==> src/rtl/serial_comparator_der_izq_pkg.sv <==
// Shared definitions for the serial right-to-left magnitude comparator:
// FSM encoding and bit positions inside the captured mode register.
package serial_comparator_der_izq_pkg;

  typedef enum logic [1:0] {
    IDLE = 2'd0,
    RUN  = 2'd1,
    DONE = 2'd2
  } state_t;

  localparam int MODE_LE     = 0;
  localparam int MODE_SIGNED = 1;
  localparam int MODE_W      = 2;

endpackage

==> src/rtl/serial_comparator_der_izq_cell.sv <==
// One bit of the LSB-first "A below B" recurrence; inv swaps operand
// polarity so the two's-complement sign bit compares the other way round.
module comparator_cell (
  input  logic p_in,
  input  logic a_i,
  input  logic b_i,
  input  logic inv,
  output logic p_out
);

  logic w_a, w_b;

  assign w_a   = a_i ^ inv;
  assign w_b   = b_i ^ inv;
  // A higher differing bit decides; equal bits pass the lower verdict through.
  assign p_out = (~w_a & w_b) | (p_in & (~w_a | w_b));

endmodule

==> src/rtl/serial_comparator_der_izq.sv <==
// Multi-cycle A<B / A<=B comparator walking DIGIT bits per clock from LSB
// to MSB, with start/busy/done handshake and signed/unsigned modes.
module serial_comparator_der_izq
  import serial_comparator_der_izq_pkg::*;
#(
  parameter int WIDTH = 8,
  parameter int DIGIT = 1
) (
  input  logic             clk,
  input  logic             rst_n,
  input  logic             start,
  input  logic [WIDTH-1:0] a,
  input  logic [WIDTH-1:0] b,
  input  logic             mode_le,
  input  logic             signed_mode,
  output logic             busy,
  output logic             done,
  output logic             z
);

  localparam int K  = WIDTH / DIGIT;
  localparam int CW = (K > 1) ? $clog2(K) : 1;

  generate
    if (WIDTH < 2) begin : g_chk_width
      $error("serial_comparator_der_izq: WIDTH must be >= 2");
    end
    if (DIGIT < 1 || (WIDTH % DIGIT) != 0) begin : g_chk_digit
      $error("serial_comparator_der_izq: DIGIT must divide WIDTH");
    end
  endgenerate

  state_t            r_state, w_state_nxt;
  logic [WIDTH-1:0]  r_a, r_b;
  logic [MODE_W-1:0] r_mode;
  logic [CW-1:0]     r_cnt;
  logic              r_p, r_busy, r_done, r_z;
  logic              w_last, w_accept;
  logic [DIGIT:0]    w_p;

  assign w_last   = (r_cnt == CW'(K - 1));
  assign w_accept = (r_state != RUN) && (w_state_nxt == RUN);

  always_ff @(posedge clk or negedge rst_n) begin
    if (!rst_n) r_state <= IDLE;
    else        r_state <= w_state_nxt;
  end

  always_comb begin
    w_state_nxt = IDLE;
    case (r_state)
      IDLE:    w_state_nxt = start ? RUN : IDLE;
      RUN:     w_state_nxt = w_last ? DONE : RUN;
      DONE:    w_state_nxt = start ? RUN : IDLE;
      default: w_state_nxt = IDLE;
    endcase
  end

  // Digit chain: the sign-bit swap applies only to the top bit of the last digit.
  assign w_p[0] = r_p;
  generate
    for (genvar i = 0; i < DIGIT; i++) begin : g_cell
      logic w_inv;
      if (i == DIGIT - 1) begin : g_top
        assign w_inv = r_mode[MODE_SIGNED] & w_last;
      end else begin : g_low
        assign w_inv = 1'b0;
      end
      comparator_cell u_cell (
        .p_in  (w_p[i]),
        .a_i   (r_a[i]),
        .b_i   (r_b[i]),
        .inv   (w_inv),
        .p_out (w_p[i+1])
      );
    end
  endgenerate

  always_ff @(posedge clk or negedge rst_n) begin
    if (!rst_n) begin
      r_a    <= '0;
      r_b    <= '0;
      r_mode <= '0;
      r_cnt  <= '0;
      r_p    <= 1'b0;
      r_busy <= 1'b0;
      r_done <= 1'b0;
      r_z    <= 1'b0;
    end else begin
      r_busy <= (w_state_nxt == RUN);
      r_done <= (w_state_nxt == DONE);
      if (w_accept) begin
        r_a    <= a;
        r_b    <= b;
        r_mode <= {signed_mode, mode_le};
        r_cnt  <= '0;
        // Empty lower slice counts as equal, so <= starts true and < starts false.
        r_p    <= mode_le;
      end else if (r_state == RUN) begin
        r_a <= r_a >> DIGIT;
        r_b <= r_b >> DIGIT;
        r_p <= w_p[DIGIT];
        if (w_last) r_z   <= w_p[DIGIT];
        else        r_cnt <= r_cnt + CW'(1);
      end
    end
  end

  assign busy = r_busy;
  assign done = r_done;
  assign z    = r_z;

endmodule
==> config.mk <==
export PLATFORM = ihp-sg13g2
export DESIGN_NAME = serial_comparator_der_izq
export DESIGN_NICKNAME = d
export VERILOG_FILES = /design/src/rtl/serial_comparator_der_izq_pkg.sv /design/src/rtl/serial_comparator_der_izq_cell.sv /design/src/rtl/serial_comparator_der_izq.sv
export SDC_FILE = /design/constraint.sdc
export NUM_CORES = 1
export LEC_CHECK = 0
export ABC_AREA = 1
export BUFFER_PORTS_ARGS = -buffer_cell sg13g2_buf_2
export CORE_MARGIN = 22
export CORE_UTILIZATION = 30
export CTS_CLUSTER_DIAMETER = 120
export DETAILED_ROUTE_END_ITERATION = 7
export PLACE_DENSITY_LB_ADDON = 0.1
export SETUP_SLACK_MARGIN = 0.15
export SLEW_MARGIN = 5
export SYNTH_ARGS = -nofsm -noshare
export SYNTH_HDL_FRONTEND = slang
export SYNTH_SLANG_ARGS = --single-unit
==> constraint.sdc <==
create_clock -name clk -period 2.2 [get_ports clk]
set_input_delay 0.33 -clock clk [delete_from_list [all_inputs] [get_ports clk]]
set_output_delay 0.33 -clock clk [all_outputs]
set_load 0.01 [all_outputs]
Word-level counts from Yosys, hierarchy flattened
Index checks and enable logic that the tools add are counted.
{ "word_totals": {"input_bits": 21, "regBits": 27} }
{ "classes": {"mux": 12, "addsub": 1, "reduce_logical": 6, "bitwise_logic": 9, "n_eq_ne": 7} }
{ "ops": {"columns": ["operator", "n"], "rows": [
  ["$mux 8", 4],
  ["$mux 3", 3],
  ["$eq 2x1->1 const B", 2],
  ["$eq 2x2->1 const B", 2],
  ["$ne 2x1->1 const B", 2],
  ["$pmux 2 s2", 1],
  ["$add 3x1->3 const B", 1],
  ["$and 1x1->1", 3],
  ["$eq 3x3->1 const B", 1],
  ["$mux 1", 3],
  ["$reduce_and 3->1", 1],
  ["$logic_not 2->1", 1],
  ["$mux 2", 1],
  ["$not 1->1", 2],
  ["$or 1x1->1", 2],
  ["$reduce_and 2->1", 1],
  ["$reduce_bool 2->1", 1],
  ["$reduce_or 2->1", 1],
  ["$xor 1x1->1", 2],
  ["$logic_and 1x1->1", 1]
]} }

Longest topological paths before layout
Gate-level depths: netlist (run 1).
{ "depth": {"word_depth": 9, "depth_mapped": 8} }

Modules after synthesis
Synthesis (run 1) repeated with hierarchy kept, for this count alone.
{ "hier_totals": {"hier_cells": 127, "hier_area_um2": 2099.1} }
{ "by_module_without_submodules": {"columns": ["module", "n_inst", "cells_each", "area_per_inst_um2", "seq_area_each_um2"], "rows": [
  ["serial_comparator_der_izq", 1, 118, 2010.2, 1175.7],
  ["comparator_cell", 1, 9, 88.9, 0.0]
]} }

Worst setup path before layout (run 1)
No wires, ideal clock.
{ "synth_path": {"path_kind": "in2reg", "start": "in start", "end": "reg r_a[0]", "cell_stages": 6, "path_slack_ns": 1.327, "arrival_ns": 0.747, "t_required_ns": 2.074, "path_cell_list": "nand2_2 -> inv_4 -> nor2_2 -> inv_2 -> buf_8 -> o21ai_1"} }
{ "synth_between": {"elab_chain_cells": 5} }
{ "synth_rtl": {"columns": ["item", "line_no", "source"], "rows": [
  ["start: declaration", "serial_comparator_der_izq.sv:11", "input logic start,"],
  ["$mux 1 (*)", "serial_comparator_der_izq.sv:52, serial_comparator_der_izq.sv:54", null],
  ["$pmux 2 s2 (*)", "serial_comparator_der_izq.sv:51", "case (r_state)"],
  ["$eq 2x1->1 (*)", "serial_comparator_der_izq.sv:42", "assign w_accept = (r_state != RUN) && (w_state_nxt == RUN);"],
  ["$logic_and 1x1->1 (*)", "serial_comparator_der_izq.sv:42", null],
  ["$mux 8 or $reduce_bool 2->1 (tied branches)", null, null],
  ["end signal: assignment", "serial_comparator_der_izq.sv:100", "r_a <= r_a >> DIGIT;"],
  ["end: declaration", "serial_comparator_der_izq.sv:34", "logic [WIDTH-1:0] r_a, r_b;"]
]} }
Mark *: on every way between the ends. The rest lies on a longest branch, timed or not.
A chain may end at the register's enable or synchronous reset.

==> results.json, run 1 <==
{
  "cts_tree": "built",
  "die_area_um2": 16160,
  "worst_path_largest_cell_delay_ns": 0.19,
  "rows": 21,
  "cp_slowest_cell": "dfrbpq_1",
  "grt_pass1_vias": 977,
  "r2r-start": "busy",
  "coreArea_um2": 6554,
  "final_common_cell": "o21ai_1",
  "r2r-end": "r_a[6]",
  "finalCriticalPeriod_ns": 1.021,
  "criticalPathCategory": "flop to flop",
  "cts_sinks": 24,
  "holdBufCountCts": 0,
  "crit_fanout": 8,
  "drc": 0,
  "finalHoldViolCount": 0,
  "skew_ns": 0.006269,
  "synth_cell_types": 23,
  "via_per_inst": 5.589,
  "cts_max_level": 2,
  "syn_inst": 125,
  "hp-class": "flop to flop",
  "yosys_warnings": 1,
  "clk_latency_ns": 0.19,
  "min_from": "r_p",
  "syn_area_per_cell_um2": 16.58,
  "place_hpwl_mm": 2.890,
  "final_cell_mix": "o21ai_1, dfrbpq_1, buf_2",
  "final_area_um2": 2357,
  "fp.dieW_um": 127.1,
  "vias": 883,
  "portBuffers": 23,
  "slew_viol_final": 0,
  "cp_common_cell": "inv_2",
  "drt-initial-drc-count": 34,
  "tns_ns": 0,
  "antenna_found_initial": 0,
  "grt_remaining_overflow": 0,
  "drv_fanout": 0,
  "antennaDiodeCount": 0,
  "clk_pin_slew_ns": 0.04,
  "ff2ff_path_depth": 7,
  "worst_pin_slew_ns": 0.2289,
  "track_usage_pct": 3.384,
  "nWellTaps": 0,
  "ioPinCount": 24,
  "p_leak_nw": 271.9,
  "critPathRequiredTime_ns": 2.26,
  "power_density_nw_per_um2": 670.3,
  "worstPathArrival_ns": 1.08,
  "clock.fmax_mhz": 979.3,
  "area_delta_synth_final_pct": 13.75,
  "cp-end-kind": "flop",
  "r2r_slack_ns": 1.18,
  "cts_buffers": 5,
  "wl_per_cell_um": 23.31,
  "grt_max_degree": 9,
  "grt_setup_unrepaired": "false",
  "grt_pass1_wl_mm": 5.839,
  "cts_buffer_depth": 2,
  "place_area_um2": 2284,
  "cts_setup_buffers": 0,
  "synth_area_um2": 2072,
  "drive_above_1_share_pct": 24.05,
  "crit_path_cell_trace": "inv_2 > nand2_2 > inv_4 > nor2_2 > inv_2 > buf_1 > o21ai_1",
  "slew_headroom_pct": 90.87,
  "drv_cap": 0,
  "setup_viol": 0,
  "fin_crit_sh_pct": 46.41,
  "hold_depth": 2,
  "syn_nets": 146,
  "wl_mm": 3.683,
  "postCtsResizedCells": 0,
  "start_util_pct": 31.62,
  "irDropWorstVdd_mv": 5.321,
  "final_nets": 181,
  "ys_seq_area_share_pct": 56.74,
  "ys_ff_latch": 24,
  "outcome": "finished clean",
  "first_pass_iters": 3,
  "die_height_um": 127.1,
  "cts_root_buf": "buf_4",
  "gp_congestion": 0.5030,
  "ant_nets": 0,
  "cp-start-kind": "flop",
  "whs_endpoint": "r_p"
}
## metal layers
metal	wire length (um)	track usage, %
Metal5	0	0
Metal4	7	0
Metal3	1751	5.881
Metal2	1925	7.885
## through the flow
stage	setup WS, ns	utilization (%)	power (mW)	hold slack (ns)	cells
final	1.179	35.96	1.580	0.2968	158
after global routing	1.072	35.96	1.684	0.2960	158
after CTS	1.160	35.96	1.593	0.2996	158
after detailed placement	1.003	34.86	1.414	0.2849	153
after global placement	1.007	34.86	1.416	0.2837	153
after floorplan	1.327	-	1.311	0.2677	125
## cell type report
type                       count  area [um2]
timing repair buffer          33       281.2
clock buffer                   5       72.58
fill                         430        4197
inverter                      20       117.9
multi-input combinational     76       709.4
sequential                    24        1176
## cells by family after synthesis
group	share of synthesized area, %
AO/OA/AOI/OAI	18.21
XOR/XNOR	0.7006
buffers and inverters	9.020
flip-flops	56.74
multiplexers	0.8757
AND/OR/NAND/NOR	14.45
## registers in the layout, indices dropped and copies added (netlist names)
signal and count:
r_a 8, r_b 8, r_cnt 3, busy 1, done 1, r_mode 1
r_p 1, z 1
## synthesized netlist by cell type
master     n  share of area, %
o21ai_1   33                14
dfrbpq_1  24                57
inv_1     17               4.5
nand2_1   16               5.6
nand3_1    6               2.6
a21o_1     3               1.8
nor2_1     3               1.1
a21oi_1    2              0.88
a22oi_1    2               1.0
buf_4      2               1.4
inv_2      2              0.70
nand2_2    2               1.1
nor2_2     2               1.1
nor3_2     2               1.6
buf_1      1              0.35
buf_2      1              0.44
buf_8      1               1.1
inv_4      1              0.53
mux2_1     1              0.88
nand2b_1   1              0.44
nor2b_1    1              0.44
nor2b_2    1              0.61
xnor2_1    1              0.70
## how the worst max path moves through the flow
stage / slack [ns] / cells past startpoint / start / to
CTS: 1.16 / 7 / busy / r_a[6]
finish: 1.18 / 7 / busy / r_a[6]
global placement: 1.01 / 7 / start / r_a[6]
global route: 1.07 / 7 / busy / r_a[2]
detailed placement: 1.00 / 7 / start / r_a[6]
floorplan: 1.33 / 6 / start / r_a[0]
## critical path: cells and delay by family, from the launching register on
| kind | cells | cell delay (ns) |
|---|---|---|
| buffers and inverters | 4 | 0.36 |
| AND/OR/NAND/NOR | 2 | 0.23 |
| flip-flops | 1 | 0.19 |
| AO/OA/AOI/OAI | 1 | 0.11 |
## power breakdown
part | internal, mW | switching [mW]
Combinational | 0.182 | 0.285
Clock | 0.0839 | 0.0941
Sequential | 0.879 | 0.0562
(Power assumes the default switching activity.)
==> run 2: changes to the inputs <==
==> constraint.sdc (replaced) <==
create_clock -name clk -period 0.95 [get_ports clk]
set_input_delay 0.1425 -clock clk [delete_from_list [all_inputs] [get_ports clk]]
set_output_delay 0.1425 -clock clk [all_outputs]
set_load 0.01 [all_outputs]
==> results.json, run 2 (synthesis results as in run 1) <==
{
  "outcome": "finished clean",
  "wl_metal3_mm": 1.788,
  "gp_congestion": 0.5044,
  "first_pass_iters": 4,
  "place_area_um2": 2335,
  "criticalPathCategory": "flop to flop",
  "clk_pin_slew_ns": 0.05,
  "slew_viol_final": 0,
  "clk_latency_ns": 0.19,
  "crit_path_cell_trace": "inv_2 > nor2_2 > inv_2 > buf_1 > nor3_2 > xnor2_1 > nor2_1",
  "vias": 900,
  "ioPinCount": 24,
  "worstPathArrival_ns": 0.91,
  "skew_ns": 0.003435,
  "start_util_pct": 31.62,
  "drv_fanout": 0,
  "grt_remaining_overflow": 0,
  "track_usage_pct": 3.498,
  "rows": 21,
  "p_leak_nw": 258.9,
  "grt_pass1_vias": 1028,
  "r2r_slack_ns": 0.11,
  "nWellTaps": 0,
  "ant_nets": 0,
  "drv_cap": 0,
  "cp-end-kind": "flop",
  "cp-start-kind": "flop",
  "critPathRequiredTime_ns": 1.02,
  "final_common_cell": "buf_2",
  "die_area_um2": 16160,
  "fp.dieW_um": 127.1,
  "wl_mm": 3.835,
  "setup_viol": 0,
  "power_density_nw_per_um2": 1539,
  "slew_headroom_pct": 95.21,
  "top_regs": "r_a x8, r_b x8, r_cnt x3",
  "crit_fanout": 4,
  "irDropWorstVdd_mv": 7.491,
  "cts_buffer_depth": 2,
  "antennaDiodeCount": 0,
  "grt_max_degree": 9,
  "final_cell_mix": "buf_2, o21ai_1, dfrbpq_1",
  "clock.fmax_mhz": 1190,
  "via_per_inst": 5.263,
  "tns_ns": 0,
  "cts_sinks": 24,
  "portBuffers": 23,
  "cts_max_level": 2,
  "metal2_length_mm": 2.014,
  "grt_setup_unrepaired": "true",
  "dr_wl_metal4_um": 32,
  "drt-initial-drc-count": 37,
  "fin_crit_sh_pct": 88.47,
  "grt_pass1_wl_mm": 6.055,
  "finalCriticalPeriod_ns": 0.8405,
  "cp_slowest_cell": "dfrbpq_1",
  "die_height_um": 127.1,
  "drive_above_1_share_pct": 33.92,
  "routed.top_layer": "Metal4",
  "place_hpwl_mm": 2.944,
  "cts_root_buf": "buf_4",
  "cp_common_cell": "inv_2",
  "hp-class": "input port to flop",
  "final_nets": 194,
  "coreArea_um2": 6554,
  "worst_path_largest_cell_delay_ns": 0.19,
  "wl_per_cell_um": 22.43,
  "drc": 0,
  "area_delta_synth_final_pct": 21.28,
  "cts_buffers": 5,
  "worst_pin_slew_ns": 0.1200,
  "finalHoldViolCount": 0,
  "antenna_found_initial": 0,
  "final_area_um2": 2513,
  "cts_tree": "built"
}
[run 2: changes by cell type in the layout (fill, tap and decap cells not counted), sizes merged]
cell and change:
buf +13
[run 2: cell type report]
type	count	area, um2
Fill cell	455	4041
Sequential cell	24	1179
Multi-Input combinational cell	76	713.1
Timing Repair Buffer	46	424.6
Inverter	20	123.4
Clock buffer	5	72.58
[run 2: worst paths after layout]
path | depth (start not counted) | end | from
max in group asynchronous | 2 | r_p | rst_n
hold / removal | 3 | r_a[7] | a[7]
setup / recovery | 7 | r_cnt[1] | busy
min in group asynchronous | 1 | r_a[6] | rst_n
setup reg to reg | 7 | r_cnt[1] | busy
hold reg to reg | 2 | r_b[7] | r_b[7]
[run 2: timing repair]
action                                  in CTS  in global routing
pin swaps                                    2                  4
endpoints found under the setup margin      20                 21
gates resized for setup                      8                  9
setup buffers                                5                  4
hold buffers                                 0                  0
[run 2: worst max-delay path, delay by kind of cell, from the launching register on]
| family | cells | cell delay (ns) |
|---|---|---|
| simple gates | 3 | 0.26 |
| flops | 1 | 0.19 |
| buf+inv | 3 | 0.18 |
| xor+xnor | 1 | 0.08 |
[run 2: metrics by stage]
| stage | total power [mW] | worst slack (ns) | instances | hold slack, ns | utilization (%) |
|---|---|---|---|---|---|
| final | 3.867 | 0.1095 | 171 | 0.1223 | 38.34 |
| after global routing | 4.126 | 0.06021 | 171 | 0.1109 | 38.34 |
| after floorplan | 3.037 | 0.1541 | 125 | 0.2395 | - |
| after CTS | 3.847 | 0.1203 | 167 | 0.1150 | 37.60 |
| after detailed placement | 3.362 | 0.07996 | 157 | 0.2866 | 35.63 |
| after global placement | 3.346 | 0.09174 | 157 | 0.2848 | 35.63 |
[run 2: power by group]
group          switching [mW]  internal (mW)  total, mW
sequential              0.130           2.04       2.17
clock                   0.213          0.194      0.407
combinational           0.710          0.576       1.29
[run 2: layer usage]
metal / track usage (%) / up-vias
Metal5: 0 / -
Metal3: 6.193 / 6
Metal2: 8.004 / 372
Metal4: 0 / 0
Metal1: - / 522
==> run 3: changes to the inputs <==
--- a/config.mk
+++ b/config.mk
@@ -6,11 +6,12 @@
 export NUM_CORES = 1
 export LEC_CHECK = 0
 export ABC_AREA = 1
+export ABC_CLOCK_PERIOD_IN_PS = 950
 export BUFFER_PORTS_ARGS = -buffer_cell sg13g2_buf_2
-export CORE_MARGIN = 22
 export CORE_UTILIZATION = 30
 export CTS_CLUSTER_DIAMETER = 120
 export DETAILED_ROUTE_END_ITERATION = 7
+export HOLD_SLACK_MARGIN = 0.06
 export PLACE_DENSITY_LB_ADDON = 0.1
 export SETUP_SLACK_MARGIN = 0.15
 export SLEW_MARGIN = 5
==> results.json, run 3 (synthesis results as in run 1) <==
{
  "criticalPathCategory": "flop to flop",
  "wl_metal3_mm": 1.750,
  "setup_viol": 0,
  "metal2_length_mm": 2.298,
  "place_hpwl_mm": 2.880,
  "slew_headroom_pct": 95.14,
  "first_pass_iters": 4,
  "slew_viol_final": 0,
  "rows": 21,
  "wl_per_cell_um": 22.83,
  "fin_ws_ns": 0.1267,
  "vias": 999,
  "antennaDiodeCount": 0,
  "drv_fanout": 0,
  "fp.dieW_um": 118.1,
  "grt_pass1_wl_mm": 5.932,
  "power_density_nw_per_um2": 1561,
  "area_delta_synth_final_pct": 27.93,
  "cts_max_level": 2,
  "pre_cts_slack_ns": 0.07516,
  "cts_sinks": 24,
  "outcome": "finished clean",
  "cp-start-kind": "flop",
  "tns_ns": 0,
  "cp-end-kind": "flop",
  "crit_start": "busy",
  "clock.fmax_mhz": 1215,
  "critPathRequiredTime_ns": 1.01,
  "holdBufCountCts": 0,
  "clk_pin_slew_ns": 0.04,
  "power_mw": 4.138,
  "min_from": "b[7]",
  "dr_wl_metal4_um": 61,
  "drt-initial-drc-count": 61,
  "cts_tree": "built",
  "drc": 0,
  "worstPathArrival_ns": 0.88,
  "grt_pass1_vias": 991,
  "final_common_cell": "o21ai_1",
  "finalCriticalPeriod_ns": 0.8233,
  "portBuffers": 23,
  "track_usage_pct": 3.956,
  "cts_buffers": 5,
  "clk_latency_ns": 0.19,
  "gp_congestion": 0.4913,
  "die_area_um2": 13950,
  "r2r_slack_ns": 0.13,
  "worst_pin_slew_ns": 0.1219,
  "p_leak_nw": 258.1,
  "hp-class": "input port to flop",
  "wl_mm": 4.110,
  "start_util_pct": 31.62,
  "grt_max_degree": 9,
  "drv_cap": 0,
  "whs_ns": 0.1173,
  "cts_buffer_depth": 2,
  "drive_above_1_share_pct": 30.00,
  "r2r-start": "busy",
  "antenna_found_initial": 0,
  "grt_setup_unrepaired": "true",
  "final_nets": 203,
  "ioPinCount": 24,
  "finalHoldViolCount": 0,
  "fin_crit_sh_pct": 86.66,
  "ant_nets": 0,
  "final_cell_mix": "o21ai_1, buf_2, dfrbpq_1",
  "cts_root_buf": "buf_4",
  "grt_remaining_overflow": 0,
  "skew_ns": 0.003945,
  "nWellTaps": 0,
  "crit_fanout": 8,
  "top_regs": "r_a x8, r_b x8, r_cnt x3",
  "irDropWorstVdd_mv": 10.00,
  "coreArea_um2": 6554,
  "via_per_inst": 5.550,
  "die_height_um": 118.1
}
==> run 3: changes by cell type in the layout (fill, tap and decap cells not counted), sizes merged <==
cell / previous run / this run
buf: 51 / 60
==> run 3: metal layers <==
metal   track usage, %  part of all wire (%)
Metal5               0                     0
Metal4               0                   1.5
Metal3           6.401                    43
Metal2           9.843                    56
==> run 3: where the power goes <==
| part | total, mW | internal, mW | switching, mW |
|---|---|---|---|
| registers | 2.19 | 2.05 | 0.146 |
| clock network | 0.405 | 0.194 | 0.211 |
| logic | 1.54 | 0.759 | 0.780 |
==> run 3: layout make-up <==
cell class	count	area, um2
fill	419	3903
sequential	24	1181
multi-input combinational	76	709.4
timing repair buffer	55	557.0
inverter	20	130.6
clock buffer	5	72.58
==> run 3: path summary, 6_finish.rpt <==
check	endpoint	cells past startpoint
setup / recovery	r_b[3]	7
min in group asynchronous	r_a[5]	1
hold / removal	r_b[7]	3
setup reg to reg	r_b[3]	7
max in group asynchronous	r_mode[1]	2
hold reg to reg	r_a[7]	2
==> run 3: worst max-delay path: stages, from the launching register on <==
cell and delay [ns]:
dfrbpq_2 0.20, inv_4 0.03, nor2_2 0.10, inv_4 0.07, buf_16 0.08, o21ai_1 0.08, o21ai_1 0.07, o21ai_1 0.05
==> run 3: what timing repair did <==
action	4_1_cts	5_1_grt
setup buffers	7	12
pin swaps	2	8
setup endpoints to repair	18	17
resized for setup	12	9
==> run 3: through the flow <==
| stage | std cells | area, um2 | util (%) |
|---|---|---|---|
| global route | 180 | 2651 | 40.45 |
| global placement | 156 | 2328 | 35.52 |
| finish | 180 | 2651 | 40.45 |
| CTS | 168 | 2511 | 38.32 |
| floorplan | 125 | 2072 | - |
| detailed placement | 156 | 2328 | 35.52 |
